===== config.mk =====
export PLATFORM = asap7
export DESIGN_NAME = morse_tx_fifo_flat
export DESIGN_NICKNAME = d
export VERILOG_FILES = /design/src/rtl/morse_tx_fifo_if.sv /design/src/rtl/morse_tx_fifo.sv /design/src/flat_wrapper.sv
export SDC_FILE = /design/constraint.sdc
export NUM_CORES = 1
export LEC_CHECK = 0
export ABC_AREA = 0
export BUFFER_PORTS_ARGS = -buffer_cell BUFx2_ASAP7_75t_R
export CORE_MARGIN = 2.5
export CORE_UTILIZATION = 50
export CORNER = TC
export CTS_CLUSTER_DIAMETER = 25
export DETAILED_ROUTE_END_ITERATION = 12
export GPL_ROUTABILITY_DRIVEN = 0
export PLACE_DENSITY = 0.78
export SLEW_MARGIN = 15
export SYNTH_ARGS = -nofsm -noshare
export SYNTH_HDL_FRONTEND = slang
export SYNTH_SLANG_ARGS = --single-unit

===== constraint.sdc =====
# times in ps, capacitances in fF
create_clock -name clk -period 1050 [get_ports clk]
set_input_delay 105 -clock clk [delete_from_list [all_inputs] [get_ports clk]]
set_output_delay 105 -clock clk [all_outputs]
set_load 5 [all_outputs]

===== src/rtl/morse_tx_fifo_if.sv =====
// Character handshake between a producer and the Morse transmitter queue.
//   char_in    : 6-bit character code (0 space, 1-26 A-Z, 27-36 digits 0-9)
//   char_valid : producer offers char_in this cycle
//   char_ready : queue can accept a character this cycle
// A transfer happens on a rising edge where char_valid && char_ready.
interface morse_tx_fifo_if;
   logic [5:0] char_in;
   logic       char_valid;
   logic       char_ready;

   modport master (output char_in, output char_valid, input char_ready);
   modport slave  (input char_in, input char_valid, output char_ready);
endinterface


===== src/rtl/morse_tx_fifo.sv =====
// Queued International Morse transmitter.
// Characters are pushed through the chr handshake into a FIFO, then keyed
// out one at a time on morse_out with standard dot/dash/gap timing.
//   clk         : single clock, rising edge
//   rst_n       : synchronous active-low reset
//   chr         : character handshake (slave side)
//   speed       : unit length = max(1, UNIT_CYCLES >> speed), sampled per character
//   abort       : flush the queue and silence the output at the next edge
//   morse_out   : keyed output, high = tone
//   busy        : character in progress or queue non-empty
//   cur_char    : code being sent, 0 when idle
//   fifo_count  : number of queued characters
//   err_invalid : one-cycle pulse after an invalid code is popped
//
// state      | meaning
// -----------+-----------------------------------------------------------
// S_IDLE     | nothing in progress; leaves as soon as the queue is non-empty
// S_LOAD     | pop head, latch code, unit length and symbol pattern
// S_MARK     | tone on for one dot (1 unit) or dash (3 units)
// S_SYM_GAP  | 1 unit silence between symbols of one character
// S_CHAR_GAP | 3 unit silence after the last symbol of a character
// S_WORD_GAP | 7 unit silence for a space character
module morse_tx_fifo #(
   parameter int UNIT_CYCLES = 250000,
   parameter int FIFO_DEPTH  = 8,
   parameter int TIMER_W     = 25
) (
   input  logic                          clk,
   input  logic                          rst_n,
   morse_tx_fifo_if.slave                chr,
   input  logic [1:0]                    speed,
   input  logic                          abort,
   output logic                          morse_out,
   output logic                          busy,
   output logic [5:0]                    cur_char,
   output logic [$clog2(FIFO_DEPTH):0]   fifo_count,
   output logic                          err_invalid
);

   localparam int AW = $clog2(FIFO_DEPTH);
   localparam int CW = AW + 1;
   localparam logic [TIMER_W-1:0] UNIT_BASE = TIMER_W'(UNIT_CYCLES);
   localparam logic [TIMER_W-1:0] ONE_T     = TIMER_W'(1);

   typedef enum logic [2:0] {
      S_IDLE, S_LOAD, S_MARK, S_SYM_GAP, S_CHAR_GAP, S_WORD_GAP
   } state_t;

   state_t              state_q, state_d;
   logic [5:0]          mem [FIFO_DEPTH];
   logic [AW-1:0]       wr_ptr_q, wr_ptr_d, rd_ptr_q, rd_ptr_d;
   logic [CW-1:0]       count_q, count_d;
   logic [TIMER_W-1:0]  timer_q, timer_d;
   logic [TIMER_W-1:0]  unit_q, unit_d;
   logic [4:0]          sym_q, sym_d;
   logic [2:0]          nsym_q, nsym_d;
   logic [5:0]          cur_q, cur_d;
   logic                err_q, err_d;

   logic                ready;
   logic                push;
   logic                pop;
   logic [5:0]          head;
   logic [7:0]          lut;
   logic [4:0]          sym_left;
   logic [TIMER_W-1:0]  unit_shift, unit_new, unit_use;
   logic [TIMER_W-1:0]  dot_t, dash_t, gap3_t, gap7_t;

   // {length[2:0], pattern[4:0]}: pattern right-aligned, first symbol in the
   // most significant used bit, 1 = dash.
   function automatic logic [7:0] morse_lut(input logic [5:0] c);
      case (c)
         6'd1:  morse_lut = {3'd2, 5'b00001};  // A .-
         6'd2:  morse_lut = {3'd4, 5'b01000};  // B -...
         6'd3:  morse_lut = {3'd4, 5'b01010};  // C -.-.
         6'd4:  morse_lut = {3'd3, 5'b00100};  // D -..
         6'd5:  morse_lut = {3'd1, 5'b00000};  // E .
         6'd6:  morse_lut = {3'd4, 5'b00010};  // F ..-.
         6'd7:  morse_lut = {3'd3, 5'b00110};  // G --.
         6'd8:  morse_lut = {3'd4, 5'b00000};  // H ....
         6'd9:  morse_lut = {3'd2, 5'b00000};  // I ..
         6'd10: morse_lut = {3'd4, 5'b00111};  // J .---
         6'd11: morse_lut = {3'd3, 5'b00101};  // K -.-
         6'd12: morse_lut = {3'd4, 5'b00100};  // L .-..
         6'd13: morse_lut = {3'd2, 5'b00011};  // M --
         6'd14: morse_lut = {3'd2, 5'b00010};  // N -.
         6'd15: morse_lut = {3'd3, 5'b00111};  // O ---
         6'd16: morse_lut = {3'd4, 5'b00110};  // P .--.
         6'd17: morse_lut = {3'd4, 5'b01101};  // Q --.-
         6'd18: morse_lut = {3'd3, 5'b00010};  // R .-.
         6'd19: morse_lut = {3'd3, 5'b00000};  // S ...
         6'd20: morse_lut = {3'd1, 5'b00001};  // T -
         6'd21: morse_lut = {3'd3, 5'b00001};  // U ..-
         6'd22: morse_lut = {3'd4, 5'b00001};  // V ...-
         6'd23: morse_lut = {3'd3, 5'b00011};  // W .--
         6'd24: morse_lut = {3'd4, 5'b01001};  // X -..-
         6'd25: morse_lut = {3'd4, 5'b01011};  // Y -.--
         6'd26: morse_lut = {3'd4, 5'b01100};  // Z --..
         6'd27: morse_lut = {3'd5, 5'b11111};  // 0
         6'd28: morse_lut = {3'd5, 5'b01111};  // 1
         6'd29: morse_lut = {3'd5, 5'b00111};  // 2
         6'd30: morse_lut = {3'd5, 5'b00011};  // 3
         6'd31: morse_lut = {3'd5, 5'b00001};  // 4
         6'd32: morse_lut = {3'd5, 5'b00000};  // 5
         6'd33: morse_lut = {3'd5, 5'b10000};  // 6
         6'd34: morse_lut = {3'd5, 5'b11000};  // 7
         6'd35: morse_lut = {3'd5, 5'b11100};  // 8
         6'd36: morse_lut = {3'd5, 5'b11110};  // 9
         default: morse_lut = 8'd0;
      endcase
   endfunction

   assign ready          = (count_q != CW'(FIFO_DEPTH));
   assign push           = rst_n && chr.char_valid && ready && !abort;
   assign chr.char_ready = ready;

   assign head     = mem[rd_ptr_q];
   assign lut      = morse_lut(head);
   // Shift so the first symbol always sits in bit 4.
   assign sym_left = lut[4:0] << (3'd5 - lut[7:5]);

   assign unit_shift = UNIT_BASE >> speed;
   assign unit_new   = (unit_shift == '0) ? ONE_T : unit_shift;
   // In LOAD the unit register is not yet written, so durations chosen on
   // that cycle must come from the freshly computed value.
   assign unit_use   = (state_q == S_LOAD) ? unit_new : unit_q;

   // Timer counts down to zero inclusive, so it is loaded with duration-1.
   assign dot_t  = unit_use - ONE_T;
   assign dash_t = (unit_use << 1) + unit_use - ONE_T;
   assign gap3_t = dash_t;
   assign gap7_t = (unit_use << 3) - unit_use - ONE_T;

   always_ff @(posedge clk) begin
      if (!rst_n) begin
         state_q  <= S_IDLE;
         wr_ptr_q <= '0;
         rd_ptr_q <= '0;
         count_q  <= '0;
         timer_q  <= '0;
         unit_q   <= ONE_T;
         sym_q    <= '0;
         nsym_q   <= '0;
         cur_q    <= '0;
         err_q    <= 1'b0;
      end else begin
         state_q  <= state_d;
         wr_ptr_q <= wr_ptr_d;
         rd_ptr_q <= rd_ptr_d;
         count_q  <= count_d;
         timer_q  <= timer_d;
         unit_q   <= unit_d;
         sym_q    <= sym_d;
         nsym_q   <= nsym_d;
         cur_q    <= cur_d;
         err_q    <= err_d;
      end
   end

   always_ff @(posedge clk) begin
      if (push) mem[wr_ptr_q] <= chr.char_in;
   end

   always_comb begin
      state_d = state_q;
      timer_d = timer_q;
      unit_d  = unit_q;
      sym_d   = sym_q;
      nsym_d  = nsym_q;
      cur_d   = cur_q;
      err_d   = 1'b0;
      pop     = 1'b0;
      case (state_q)
         S_IDLE: begin
            if (count_q != '0) state_d = S_LOAD;
         end
         S_LOAD: begin
            pop    = 1'b1;
            unit_d = unit_new;
            sym_d  = sym_left;
            nsym_d = lut[7:5];
            if (head == 6'd0) begin
               state_d = S_WORD_GAP;
               timer_d = gap7_t;
            end else if (head > 6'd36) begin
               state_d = S_IDLE;
               err_d   = 1'b1;
            end else begin
               state_d = S_MARK;
               cur_d   = head;
               timer_d = sym_left[4] ? dash_t : dot_t;
            end
         end
         S_MARK: begin
            if (timer_q == '0) begin
               if (nsym_q > 3'd1) begin
                  state_d = S_SYM_GAP;
                  timer_d = dot_t;
                  sym_d   = sym_q << 1;
                  nsym_d  = nsym_q - 3'd1;
               end else begin
                  state_d = S_CHAR_GAP;
                  timer_d = gap3_t;
               end
            end else begin
               timer_d = timer_q - ONE_T;
            end
         end
         S_SYM_GAP: begin
            if (timer_q == '0) begin
               state_d = S_MARK;
               timer_d = sym_q[4] ? dash_t : dot_t;
            end else begin
               timer_d = timer_q - ONE_T;
            end
         end
         S_CHAR_GAP, S_WORD_GAP: begin
            if (timer_q == '0) state_d = S_IDLE;
            else               timer_d = timer_q - ONE_T;
         end
         default: state_d = S_IDLE;
      endcase
      if (state_d == S_IDLE) cur_d = '0;
      if (abort) begin
         state_d = S_IDLE;
         timer_d = '0;
         cur_d   = '0;
         err_d   = 1'b0;
         pop     = 1'b0;
      end
   end

   always_comb begin
      wr_ptr_d = push ? wr_ptr_q + 1'b1 : wr_ptr_q;
      rd_ptr_d = pop  ? rd_ptr_q + 1'b1 : rd_ptr_q;
      case ({push, pop})
         2'b10:   count_d = count_q + 1'b1;
         2'b01:   count_d = count_q - 1'b1;
         default: count_d = count_q;
      endcase
      if (abort) begin
         wr_ptr_d = '0;
         rd_ptr_d = '0;
         count_d  = '0;
      end
   end

   always_comb begin
      morse_out   = (state_q == S_MARK);
      busy        = (state_q != S_IDLE) || (count_q != '0);
      cur_char    = cur_q;
      fifo_count  = count_q;
      err_invalid = err_q;
   end

endmodule


===== src/flat_wrapper.sv =====
// flat-port wrapper written by rule: the top's interface ports become plain ports
module morse_tx_fifo_flat 
#(
   parameter int UNIT_CYCLES = 250000,
   parameter int FIFO_DEPTH  = 8,
   parameter int TIMER_W     = 25
)
  (clk, rst_n, speed, abort, morse_out, busy, cur_char, fifo_count, err_invalid, chr_char_in, chr_char_valid, chr_char_ready);
  morse_tx_fifo_if chr_i ();
  input  logic clk;
  input  logic rst_n;
  input  logic [1:0] speed;
  input  logic abort;
  output logic morse_out;
  output logic busy;
  output logic [5:0] cur_char;
  output logic [$clog2(FIFO_DEPTH):0] fifo_count;
  output logic err_invalid;
  input wire logic [$bits(chr_i.char_in)-1:0] chr_char_in;
  input wire logic [$bits(chr_i.char_valid)-1:0] chr_char_valid;
  output wire logic [$bits(chr_i.char_ready)-1:0] chr_char_ready;
  assign chr_i.char_in = chr_char_in;
  assign chr_i.char_valid = chr_char_valid;
  assign chr_char_ready = chr_i.char_ready;
  morse_tx_fifo #(.UNIT_CYCLES(UNIT_CYCLES), .FIFO_DEPTH(FIFO_DEPTH), .TIMER_W(TIMER_W)) u_core (.clk(clk), .rst_n(rst_n), .chr(chr_i), .speed(speed), .abort(abort), .morse_out(morse_out), .busy(busy), .cur_char(cur_char), .fifo_count(fifo_count), .err_invalid(err_invalid));
endmodule

# Yosys cells after proc, flatten, opt, wreduce, memory -nomap -nowiden
# Memories as Yosys holds them, arrays and structs flattened. A register that Yosys moved wholly into a read port is not among the register bits.
# Index checks and enable logic that the tools add are counted.
word_totals:
  mem_bits_ro: 512
  mem_count: 2
  out_inout_bits: 14
  ram_bits: 48
  in_bits: 12
  elab_cells: 99
  register_bits: 78
memory_table:
  columns: ["name", "depth", "word_bits", "rd", "rd_ports_with_merged_regs", "write_ports", "line_no", "source"]
  rows:
  - ["(name not given)", 64, 8, 1, 0, 0, "morse_tx_fifo.sv:72", "case (c)"]
  - ["u_core.mem", 8, 6, 1, 1, 1, "morse_tx_fifo.sv:50", "logic [5:0] mem [FIFO_DEPTH];"]
classes:
  mux: 33
  magnitude_cmp: 2
  n_eq_ne: 12
  n_shift: 2
  n_reduce_logical: 22
  add_sub_neg: 12
  bitwise: 4
op_table:
  columns: ["operator", "count"]
  rows:
  - ["$mux W25", 10]
  - ["$pmux W25 S4", 1]
  - ["$sub A25 B1 Y25 const B", 4]
  - ["$logic_not A25 Y1", 2]
  - ["$mux W3", 10]
  - ["$add A25 B25 Y25", 1]
  - ["$shr A18 B2 Y25 const A", 1]
  - ["$sub A25 B25 Y25", 1]
  - ["$pmux W3 S5", 1]
  - ["$mux W5", 2]
  - ["$pmux W5 S2", 1]
  - ["$reduce_and A3 Y1", 3]
  - ["$pmux W4 S2", 1]
  - ["$reduce_bool A4 Y1", 2]
  - ["$add A3 B1 Y3 const B", 2]
  - ["$eq A3 B2 Y1 const B", 2]
  - ["$eq A3 B3 Y1 const B", 2]
  - ["$gt A6 B6 Y1 const B", 1]
  - ["$logic_not A3 Y1", 2]
  - ["$logic_not A6 Y1", 1]
  - ["$pmux W3 S2", 1]
  - ["$mux W1", 5]
  - ["$shl A5 B3 Y5", 1]
  - ["$add A4 B1 Y4 const B", 1]
  - ["21 further kinds", 29]

# Logic depth before layout (Yosys ltp)
# Gate-level depths: netlist (run 1).
logic_depth:
  ltp_word: 10
  ltp_mapped: 19
  depth_no_buf: 16

# Worst setup path before layout (run 1)
# Ideal clock, no wire load.
synth_path:
  kind: "input -> register"
  start: "input speed[0]"
  end: "register u_core.timer_q[19]"
  path_slack_ps: 414.3
  arrival_time_ps: 615.5
  cell_stages: 19
  n_path_buf: 3
  setup_time_ps: 20.2
  required_ps: 1029.8
  cell_sequence: "BUFx3 INVx1 OR4x1 BUFx3 BUFx3 AND2x2 INVx1 FAx1 INVx1 AND2x2 OA222x2 AO221x1 AO32x1 OA211x2 AOI221x1 OR4x1 AO31x2 OA211x2 AOI221x1"
synth_via:
  elab_chain_cells: 10
  elab_cells_between_ends: 17
  classes_between: "add/sub: 5; shift: 1; mux: 10; reduce/logical: 1"
synth_rtl:
  columns: ["element", "line_no", "source"]
  rows:
  - ["from (decl)", "flat_wrapper.sv:12", "input logic [1:0] speed;"]
  - ["$shr A18 B2 Y25 *", "morse_tx_fifo.sv:122", "assign unit_shift = UNIT_BASE >> speed;"]
  - ["$logic_not A25 Y1", "morse_tx_fifo.sv:123", "assign unit_new = (unit_shift == '0) ? ONE_T : unit_shift;"]
  - ["$mux W25 *", "morse_tx_fifo.sv:123", null]
  - ["$mux W25 *", "morse_tx_fifo.sv:126", "assign unit_use = (state_q == S_LOAD) ? unit_new : unit_q;"]
  - ["$add A25 B25 Y25", "morse_tx_fifo.sv:130", "assign dash_t = (unit_use << 1) + unit_use - ONE_T;"]
  - ["$sub A25 B1 Y25", "morse_tx_fifo.sv:130", null]
  - ["$mux W25", "morse_tx_fifo.sv:191", "timer_d = sym_left[4] ? dash_t : dot_t;"]
  - ["$mux W25", "morse_tx_fifo.sv:185", "end else if (head > 6'd36) begin"]
  - ["$mux W25", "morse_tx_fifo.sv:182", "if (head == 6'd0) begin"]
  - ["$pmux W25 S4 *", "morse_tx_fifo.sv:173", "case (state_q)"]
  - ["to (signal assigned)", "morse_tx_fifo.sv:151", "timer_q <= timer_d;"]
  - ["to (decl)", "morse_tx_fifo.sv:53", "logic [TIMER_W-1:0] timer_q, timer_d;"]
# Every way passes the cells marked *; elsewhere a longest branch is shown, timed or not. The select of a mux whose other input is x is not followed.
# A chain may end at the register's enable or synchronous reset.

# Worst setup path in the final report (run 1)
layout_path:
  start: "register u_core.state_q[2]"
  end: "register u_core.timer_q[19]"
layout_via:
  elab_chain_cells: 8
  elab_cells_between_ends: 24
  classes_between: "add/sub: 5; eq/ne: 7; mux: 9; reduce/logical: 3"
layout_rtl:
  columns: ["element", "line_no", "source"]
  rows:
  - ["from (decl)", "morse_tx_fifo.sv:49", "state_t state_q, state_d;"]
  - ["from (signal assigned)", "morse_tx_fifo.sv:147", "state_q <= state_d;"]
  - ["$eq A3 B1 Y1", "morse_tx_fifo.sv:126, morse_tx_fifo.sv:173", null]
  - ["$mux W25", "morse_tx_fifo.sv:126", null]
  - ["$add A25 B25 Y25", "morse_tx_fifo.sv:130", null]
  - ["$sub A25 B1 Y25", "morse_tx_fifo.sv:130", null]
  - ["$mux W25", "morse_tx_fifo.sv:191", null]
  - ["$mux W25", "morse_tx_fifo.sv:185", null]
  - ["$mux W25", "morse_tx_fifo.sv:182", null]
  - ["$pmux W25 S4", "morse_tx_fifo.sv:173", null]
# Parallel ways exist; a longest one is shown, timed or not. The select of a mux whose other input is x is not followed.

==> impl_metrics.json, run 1 <==
{
  "crit_fanout": 37,
  "fp.dieW_um": 25.0,
  "drt_pass1_iterations": 5,
  "power_per_cell_area_nw_per_um2": 2780,
  "ir_worst_vdd_mv": 1.31,
  "grtUsageTotal_pct": 9.42,
  "synth_cell_types": 50,
  "hold_start": "chr_char_in[3]",
  "slowest_stage": "OR4x1",
  "clock_skew_ps": 6.83,
  "avgSynthCellArea_sq_um": 0.117,
  "fin_nets": 1650,
  "rrSetupSlack_ps": 290,
  "hold_viol": 0,
  "pre_cts_ws_ps": 315,
  "clockRootBuffer": "BUFx4",
  "htreeDepth": 4,
  "grt_max_degree": 45,
  "die_h_um": 25.0,
  "grt_pass1_wl_um": 7670,
  "yosys.area.top_type_share_pct": 18.8,
  "ys.flop_type": "DFFHQNx1",
  "cp-start-kind": "flip-flop",
  "max_freq_mhz": 1320,
  "critPathBufInv": 2,
  "cts_buffers": 17,
  "synth_area_leaders": "DFFHQNx1, NAND2x1, AO21x1",
  "row_count": 73,
  "area_growth_pct": 1.85,
  "io_buffers": 25,
  "dpl.hpwl_um": 3690,
  "cts.sinks": 129,
  "antennaDiodeCount": 0,
  "cts_resized": 0,
  "r2r_cells": 16,
  "rsz0062_at_grt": "no",
  "yosys.area.top_type": "DFFHQNx1",
  "worst_slew_pin_slew_ps": 250,
  "max_stage_delay_ps": 110,
  "maxSlewViolCount": 0,
  "syn_inst": 1712,
  "ys_ff_latch": 129,
  "end_kind": "flip-flop",
  "r2r_start": "u_core.state_q[2]$_SDFF_PP0_",
  "syn_area_sq_um": 200,
  "clk_latency_ps": 90,
  "slew-limit-headroom_pct": 22.0,
  "io-pin-count": 26,
  "path_cells": "NAND2x2 > OR4x1 > AND2x2 > INVx1 > FAx1 > INVx1 > AND2x2 > OA222x2 > AO221x1 > AO32x1 > OA211x2 > AOI221x1 > OR4x1 > AO31x2 > OA211x2 > AOI221x1",
  "cts_tree": "done",
  "drv_cap": 0,
  "routedWlPerCell_um": 2.83,
  "cp.arrival_ps": 831,
  "dr.first_iter.drc_count": 572,
  "ant_nets": 0,
  "core_area_sq_um": 394,
  "yosysSeqAreaShare_pct": 18.8,
  "r2r-end": "u_core.timer_q[19]$_SDFFE_PP0P_",
  "ctsHoldBuffers": 0,
  "fin_crit_ps": 760,
  "grt_pass1_vias": 14300,
  "clockBufferDepth": 2,
  "min_to": "u_core.mem[5][3]$_DFFE_PP_",
  "finalSetupTns_ps": 0,
  "wl_m4_um": 824,
  "m2_length_um": 1750,
  "setup_violations": 0,
  "cp.required_ps": 1120,
  "dp_cells": 1764,
  "final_cell_mix": "NAND2x1, AO21x1, OA21x2",
  "instances_no_fill": 1796,
  "synthesis.nets": 1725,
  "cts_setup_buffers": 0,
  "postLayoutCoreUtil_pct": 51.8,
  "via_count": 17100,
  "ys_warn_count": 1,
  "status": "complete, no violations",
  "critPathTopFamily": "simple AND/OR/NAND/NOR gates",
  "period_share_pct": 72.4,
  "clk_transition_reported_paths_ps": 19,
  "layout_setup_ws_ps": 290,
  "grt-ovfl-total": 0,
  "nFillCells": 2001,
  "leakagePower_uw": 0.215,
  "drive_gt1_share_pct": 37.2,
  "whs_path_depth": 2,
  "via_per_inst": 9.52,
  "synth-async-reset-ratio_pct": 0,
  "power_uw": 567,
  "wl_m3_um": 2350,
  "routed_wl_um": 5090,
  "initial_core_util_pct": 50.9,
  "layout_commonest_cell": "NAND2x1",
  "hold_path.class": "in -> reg",
  "worstSetupPathType": "reg -> reg",
  "remaining_drc_errors": 0,
  "dieArea_sq_um": 626
}
through the flow:
| stage | hold slack [ps] | cell area (sq um) |
|---|---|---|
| 3_5_place_dp | 64.8 | 197 |
| 4_1_cts | 46.0 | 204 |
| 5_1_grt | 44.3 | 204 |
| 2_1_floorplan | 63.7 | 200 |
| 6_report | 49.6 | 204 |
| 3_3_place_gp | 65.3 | 197 |
metal layers:
metal | up-vias | track usage [%] | part of all wire (%)
M1 | 6152 | - | -
M3 | 1730 | 18.0 | 46
M5 | 15 | 2.25 | 3.0
M6 | 2 | 0.00976 | 0.24
M7 | - | 0.0812 | 0.079
M4 | 178 | 2.76 | 16
M2 | 9018 | 22.7 | 34
cell usage after synthesis (7+ instances only):
cell,instances
XOR2x2,15
NOR2x1,25
AO21x1,176
AND3x1,80
XNOR2x2,84
AND4x1,32
AND5x1,12
AO22x1,14
AND2x2,134
OA22x2,12
AO221x1,50
NAND2x1,180
BUFx2,98
AO211x2,8
AOI211x1,10
OA211x2,98
OR3x1,82
AO32x1,35
DFFHQNx1,129
OR2x2,23
OA31x2,7
INVx1,91
BUFx3,21
AOI21x1,34
OAI21x1,25
AOI221x1,11
OR4x1,21
OA21x2,135
where the power goes:
part / switching [uW] / leakage, uW / internal (uW) / total (uW)
registers: 4.56 / 0.0280 / 151 / 156
clock network: 75.1 / 0.00844 / 98.0 / 173
logic: 119 / 0.178 / 119 / 238
total: 199 / 0.215 / 368 / 567
sequential cells by signal, indices dropped and copies added, names as in the netlist, named ones only:
signal / flops
u_core.fifo_count: 4
u_core.sym_q: 5
u_core.cur_char: 6
u_core.wr_ptr_q: 3
u_core.err_invalid: 1
u_core.rd_ptr_q: 3
u_core.mem: 48
u_core.timer_q: 25
u_core.unit_q: 25
u_core.state_q: 3
u_core.nsym_q: 3
cells by family after synthesis:
family                   share of synthesized area [%]
flip-flops                                        18.8
buffers and inverters                             7.02
AND/OR/NAND/NOR                                   28.5
AO/OA/AOI/OAI                                     37.2
XOR/XNOR                                          8.18
adder cells (fa/ha/maj)                          0.364
final cells by class:
cell class,instances,area [sq um],share of cell area [%]
clock buffers,21,4.52,2.21
well taps,146,4.26,2.09
flip-flops and latches,129,37.6,18.4
repair buffers,31,2.35,1.15
multi-input cells,1365,149,72.9
inverters,93,4.11,2.01
clock inverters,11,2.54,1.24
how the worst max path moves through the flow:
| stage | startpoint | cells after the start | slack (ps) | to |
|---|---|---|---|---|
| after floorplan | speed[0] | 19 | 414 | u_core.timer_q[19]$_SDFFE_PP0P_ |
| after CTS | u_core.state_q[2]$_SDFF_PP0_ | 16 | 316 | u_core.timer_q[19]$_SDFFE_PP0P_ |
| after global placement | u_core.state_q[2]$_SDFF_PP0_ | 16 | 323 | u_core.timer_q[15]$_SDFFE_PP0P_ |
| after global routing | u_core.state_q[2]$_SDFF_PP0_ | 16 | 281 | u_core.timer_q[19]$_SDFFE_PP0P_ |
| after detailed placement | u_core.state_q[2]$_SDFF_PP0_ | 16 | 315 | u_core.timer_q[15]$_SDFFE_PP0P_ |
| final | u_core.state_q[2]$_SDFF_PP0_ | 16 | 290 | u_core.timer_q[19]$_SDFFE_PP0P_ |
worst register-to-register path, stage by stage, from the launching register on:
cell	delay, ps
DFFHQNx1	100
NAND2x2	71
OR4x1	130
AND2x2	57
INVx1	30
FAx1	32
INVx1	22
AND2x2	24
OA222x2	32
AO221x1	24
AO32x1	30
OA211x2	36
AOI221x1	34
OR4x1	47
AO31x2	21
OA211x2	37
AOI221x1	15
No activity file was read; power rests on OpenSTA's default activity.
==> run 2, diff against run 1 <==
clock period = 752 ps   (was 1050 ps; I/O delays follow)
==> impl_metrics.json, run 2 (synthesis results as in run 1) <==
{
  "dr.first_iter.drc_count": 652,
  "cts_tree": "done",
  "leakagePower_uw": 0.216,
  "htreeDepth": 4,
  "largest_reg_flops": 48,
  "clk_latency_ps": 92,
  "end_kind": "flip-flop",
  "slew-limit-headroom_pct": 36.2,
  "grtUsageTotal_pct": 9.67,
  "period_share_pct": 89.1,
  "crit_fanout": 29,
  "grt_pass1_wl_um": 7860,
  "worst_slew_pin_slew_ps": 204,
  "antennaDiodeCount": 0,
  "max_stage_delay_ps": 102,
  "io-pin-count": 26,
  "finalSetupTns_ps": 0,
  "drive_gt1_share_pct": 37.4,
  "pre_cts_ws_ps": 105,
  "slowest_stage": "DFFHQNx1",
  "hold_viol": 0,
  "remaining_drc_errors": 0,
  "fin_nets": 1656,
  "power_per_cell_area_nw_per_um2": 3820,
  "cts_buffers": 17,
  "layout_commonest_cell": "NAND2x1",
  "routedWlPerCell_um": 2.89,
  "ant_nets": 0,
  "setup_violations": 0,
  "fp.dieW_um": 25.0,
  "clockBufferDepth": 2,
  "die_h_um": 25.0,
  "status": "complete, no violations",
  "via_per_inst": 9.60,
  "dieArea_sq_um": 626,
  "layout_setup_ws_ps": 82.3,
  "max_freq_mhz": 1490,
  "cp.arrival_ps": 752,
  "cp.required_ps": 834,
  "io_buffers": 25,
  "path_cells": "NAND2x2 > BUFx3 > OR4x1 > NAND2x1 > AO21x1 > AO32x1 > AO21x1 > AND4x1 > NAND2x1 > OA211x2 > OR5x1 > AND4x2",
  "area_growth_pct": 1.96,
  "final_cell_mix": "NAND2x1, AO21x1, OA21x2",
  "cts_resized": 0,
  "grt-ovfl-total": 0,
  "maxSlewViolCount": 0,
  "hold_path.class": "in -> reg",
  "worstSetupPathType": "reg -> reg",
  "fin_crit_ps": 670,
  "clock_skew_ps": 9.03,
  "cts.sinks": 129,
  "rsz0062_at_grt": "no",
  "clk_transition_reported_paths_ps": 18,
  "critPathTopFamily": "simple AND/OR/NAND/NOR gates",
  "cts_setup_buffers": 0,
  "grt_max_degree": 42,
  "grt_pass1_vias": 14400,
  "largest-register": "u_core.mem",
  "critPathBufInv": 1,
  "clockRootBuffer": "BUFx4",
  "via_count": 17300,
  "reg.largest.list": "u_core.mem x48, u_core.timer_q x25, u_core.unit_q x25",
  "routed_wl_um": 5210,
  "drt_pass1_iterations": 5,
  "core_area_sq_um": 394,
  "dpl.hpwl_um": 3760,
  "ir_worst_vdd_mv": 1.73,
  "drv_cap": 0,
  "row_count": 73,
  "initial_core_util_pct": 50.9,
  "cp-start-kind": "flip-flop",
  "ctsHoldBuffers": 0
}
## run 2: cell count changes in the layout (fill, tap and decap cells not counted), sizes merged
| cell | previous run | this run |
|---|---|---|
| BUF | 52 | 57 |
| INV | 98 | 99 |
## run 2: final timing paths
check	from	to	slack (ps)	cells after the start
worst max-delay path	u_core.state_q[2]$_SDFF_PP0_	u_core.timer_q[15]$_SDFFE_PP0P_	82	12
worst min-delay path	chr_char_in[1]	u_core.mem[6][1]$_DFFE_PP_	18	2
worst max register to register	u_core.state_q[2]$_SDFF_PP0_	u_core.timer_q[15]$_SDFFE_PP0P_	82	12
worst min register to register	u_core.mem[3][1]$_DFFE_PP_	u_core.mem[3][1]$_DFFE_PP_	66	2
## run 2: cell type report
| class | count | area (sq um) |
|---|---|---|
| clock inverter | 12 | 2.61 |
| clock buffer | 20 | 4.08 |
| timing repair buffer | 37 | 2.93 |
| multi-input combinational | 1365 | 149 |
| inverter | 93 | 4.11 |
| tap | 146 | 4.26 |
| sequential | 129 | 37.6 |
| fill | 1969 | 189 |
## run 2: metrics by stage
stage          instance area (sq um)  instances  hold slack, ps  utilization (%)  power, uW
2_1_floorplan                    200       1712            63.7                -        519
3_3_place_gp                     198       1770            65.4             50.2        549
3_5_place_dp                     198       1770            65.2             50.2        551
4_1_cts                          204       1802            15.2             51.9        776
5_1_grt                          204       1802            12.3             51.9        798
6_report                         204       1802            18.3             51.9        780
## run 2: routing by layer
layer | vias up | GRT usage (%) | part of all wire (%) | wire length [um]
M7 | - | 0 | 0 | 0
M6 | 0 | 0 | 0.21 | 11
M5 | 9 | 1.90 | 2.4 | 126
M4 | 144 | 3.12 | 17 | 879
M3 | 1697 | 18.4 | 46 | 2400
M2 | 9278 | 23.5 | 34 | 1790
M1 | 6165 | - | - | -
## run 2: power breakdown
group	switching, uW	leakage, uW	internal, uW	total (uW)
Clock	105	0.00782	124	230
Combinational	167	0.180	166	332
Sequential	6.68	0.0280	211	218
Total	279	0.216	501	780
==> run 3, diff against run 2 <==
CORE_MARGIN = not set   (was 2.5)
CORE_UTILIZATION = 55   (was 50)
PLACE_DENSITY = 0.86   (was 0.78)
clock period = 550 ps   (was 752 ps; I/O delays follow)
==> impl_metrics.json, run 3 (synthesis results as in run 1) <==
{
  "io-pin-count": 26,
  "final_cell_mix": "NAND2x1, AO21x1, OA21x2",
  "cp-start-kind": "flip-flop",
  "dr.first_iter.drc_count": 639,
  "clockRootBuffer": "BUFx4",
  "via_count": 17500,
  "grtUsageTotal_pct": 13.3,
  "setup_violations": 0,
  "area_growth_pct": 5.51,
  "remaining_drc_errors": 0,
  "startpoint": "u_core.state_q[1]$_SDFF_PP0_",
  "hold_viol": 0,
  "slew-limit-headroom_pct": 34.4,
  "initial_core_util_pct": 55.6,
  "m2_length_um": 1620,
  "hold_path.class": "in -> reg",
  "grt_pass1_wl_um": 7840,
  "rsz0062_at_grt": "yes",
  "crit_fanout": 10,
  "clk_transition_reported_paths_ps": 23,
  "max_freq_mhz": 1830,
  "layout_setup_ws_ps": 3.21,
  "critPathTopFamily": "compound AO/OA/AOI/OAI gates",
  "via_per_inst": 9.35,
  "worst-path-stages": 16,
  "grt_pass1_vias": 15000,
  "row_count": 70,
  "clk_latency_ps": 91,
  "dp_cells": 1830,
  "instances_no_fill": 1870,
  "reg.largest.list": "u_core.mem x48, u_core.timer_q x25, u_core.unit_q x25",
  "clock_skew_ps": 8.86,
  "pre_cts_ws_ps": 1.62,
  "htreeDepth": 4,
  "layout_commonest_cell": "NAND2x1",
  "slowest_stage": "DFFHQNx1",
  "end_kind": "flip-flop",
  "antennaDiodeCount": 0,
  "wl_m4_um": 955,
  "cts_tree": "done",
  "ff_latch_area_sq_um": 37.6,
  "cp.arrival_ps": 614,
  "period_share_pct": 99.4,
  "power_per_cell_area_nw_per_um2": 5120,
  "final_area_sq_um": 212,
  "fp.dieW_um": 21.1,
  "wl_m3_um": 2420,
  "maxSlewViolCount": 0,
  "io_buffers": 25,
  "cp.required_ps": 617,
  "r2r_start": "u_core.state_q[1]$_SDFF_PP0_",
  "fin_nets": 1730,
  "path_cells": "AND2x4 > AO21x2 > NAND2x1 > INVx2 > FAx1 > INVx1 > AND2x2 > OA222x2 > AO221x1 > AO32x1 > OA211x2 > AOI221x1 > AOI211x1 > AO31x2 > OA211x2 > AOI221x1",
  "drive_gt1_share_pct": 40.6,
  "ir_worst_vdd_mv": 2.67,
  "routed_wl_um": 5120,
  "grt_max_degree": 36,
  "whs_path_depth": 3,
  "largest-register": "u_core.mem",
  "r2r_cells": 16,
  "worstSetupPathType": "reg -> reg",
  "drv_cap": 0,
  "multi_input_area_sq_um": 149,
  "hold_start": "chr_char_in[4]",
  "nFillCells": 1732,
  "die_h_um": 21.1,
  "drt_pass1_iterations": 6,
  "dieArea_sq_um": 445,
  "leakagePower_uw": 0.230,
  "clockBufferDepth": 2,
  "core_area_sq_um": 360,
  "worst_slew_pin_slew_ps": 210,
  "cts_buffers": 17,
  "place_area_sq_um": 204,
  "max_stage_delay_ps": 66,
  "critPathBufInv": 2,
  "routedWlPerCell_um": 2.74,
  "dpl.hpwl_um": 3800,
  "largest_reg_flops": 48,
  "fin_crit_ps": 547,
  "ant_nets": 0,
  "cts.sinks": 129,
  "status": "complete, no violations",
  "grt-ovfl-total": 0
}
run 3: changes by cell type in the layout (fill, tap and decap cells not counted), moves of 3 or more:
cell,before,now
CKINVDCx5p33,3,0
BUFx3,11,73
BUFx6f,1,5
BUFx2,26,31
INVx8,0,3
CKINVDCx10,0,3
run 3: final timing paths:
| kind | end | slack [ps] |
|---|---|---|
| setup / recovery | u_core.timer_q[19]$_SDFFE_PP0P_ | 3 |
| hold / removal | u_core.mem[7][4]$_DFFE_PP_ | 15 |
| setup reg to reg | u_core.timer_q[19]$_SDFFE_PP0P_ | 3 |
| hold reg to reg | u_core.mem[7][4]$_DFFE_PP_ | 65 |
run 3: worst register-to-register path, stage delays in order (launching register included):
cell and delay, ps:
DFFHQNx1 66, AND2x4 37, AO21x2 30, NAND2x1 17
INVx2 14, FAx1 34, INVx1 22, AND2x2 24
OA222x2 31, AO221x1 36, AO32x1 35, OA211x2 40
AOI221x1 34, AOI211x1 27, AO31x2 26, OA211x2 38
AOI221x1 15
run 3: repair_timing:
| item | CTS | global route |
|---|---|---|
| gates resized for setup | 0 | 10 |
| setup buffers | 0 | 2 |
| setup endpoints to repair | 0 | 11 |
| endpoints found under the hold margin | 17 | 7 |
| hold buffers | 3 | 3 |
run 3: routing by layer:
| metal | track usage (%) | vias to the layer above | share of wire [%] |
|---|---|---|---|
| M1 | - | 6312 | - |
| M2 | 31.7 | 9100 | 32 |
| M3 | 26.2 | 1891 | 47 |
| M4 | 4.26 | 184 | 19 |
| M5 | 2.59 | 4 | 2.4 |
| M6 | 0 | 0 | 0.059 |
| M7 | 0 | - | 0 |
run 3: cell type report:
class                      instances  share of cell area, %
inverter                          93                   1.96
sequential                       129                   17.8
tap                              140                   1.93
clock inverter                    15                   1.75
multi-input combinational       1365                   70.4
timing repair buffer             111                   4.54
clock buffer                      17                   1.59
run 3: power breakdown:
part / leakage, uW / internal, uW / switching (uW)
Sequential: 0.0280 / 288 / 7.50
Clock: 0.00798 / 153 / 166
Combinational: 0.194 / 237 / 232
Total: 0.230 / 678 / 405
run 3: metrics by stage:
step	total power, uW	utilization, %	hold WS (ps)	TNS (ps)
after floorplan	709	-	63.7	-4.26
after global placement	759	56.5	64.9	0
after detailed placement	763	56.5	65.3	0
after CTS	1080	58.5	0.00666	0
after global routing	1110	58.7	13.8	-6.86
final	1080	58.7	15.1	0
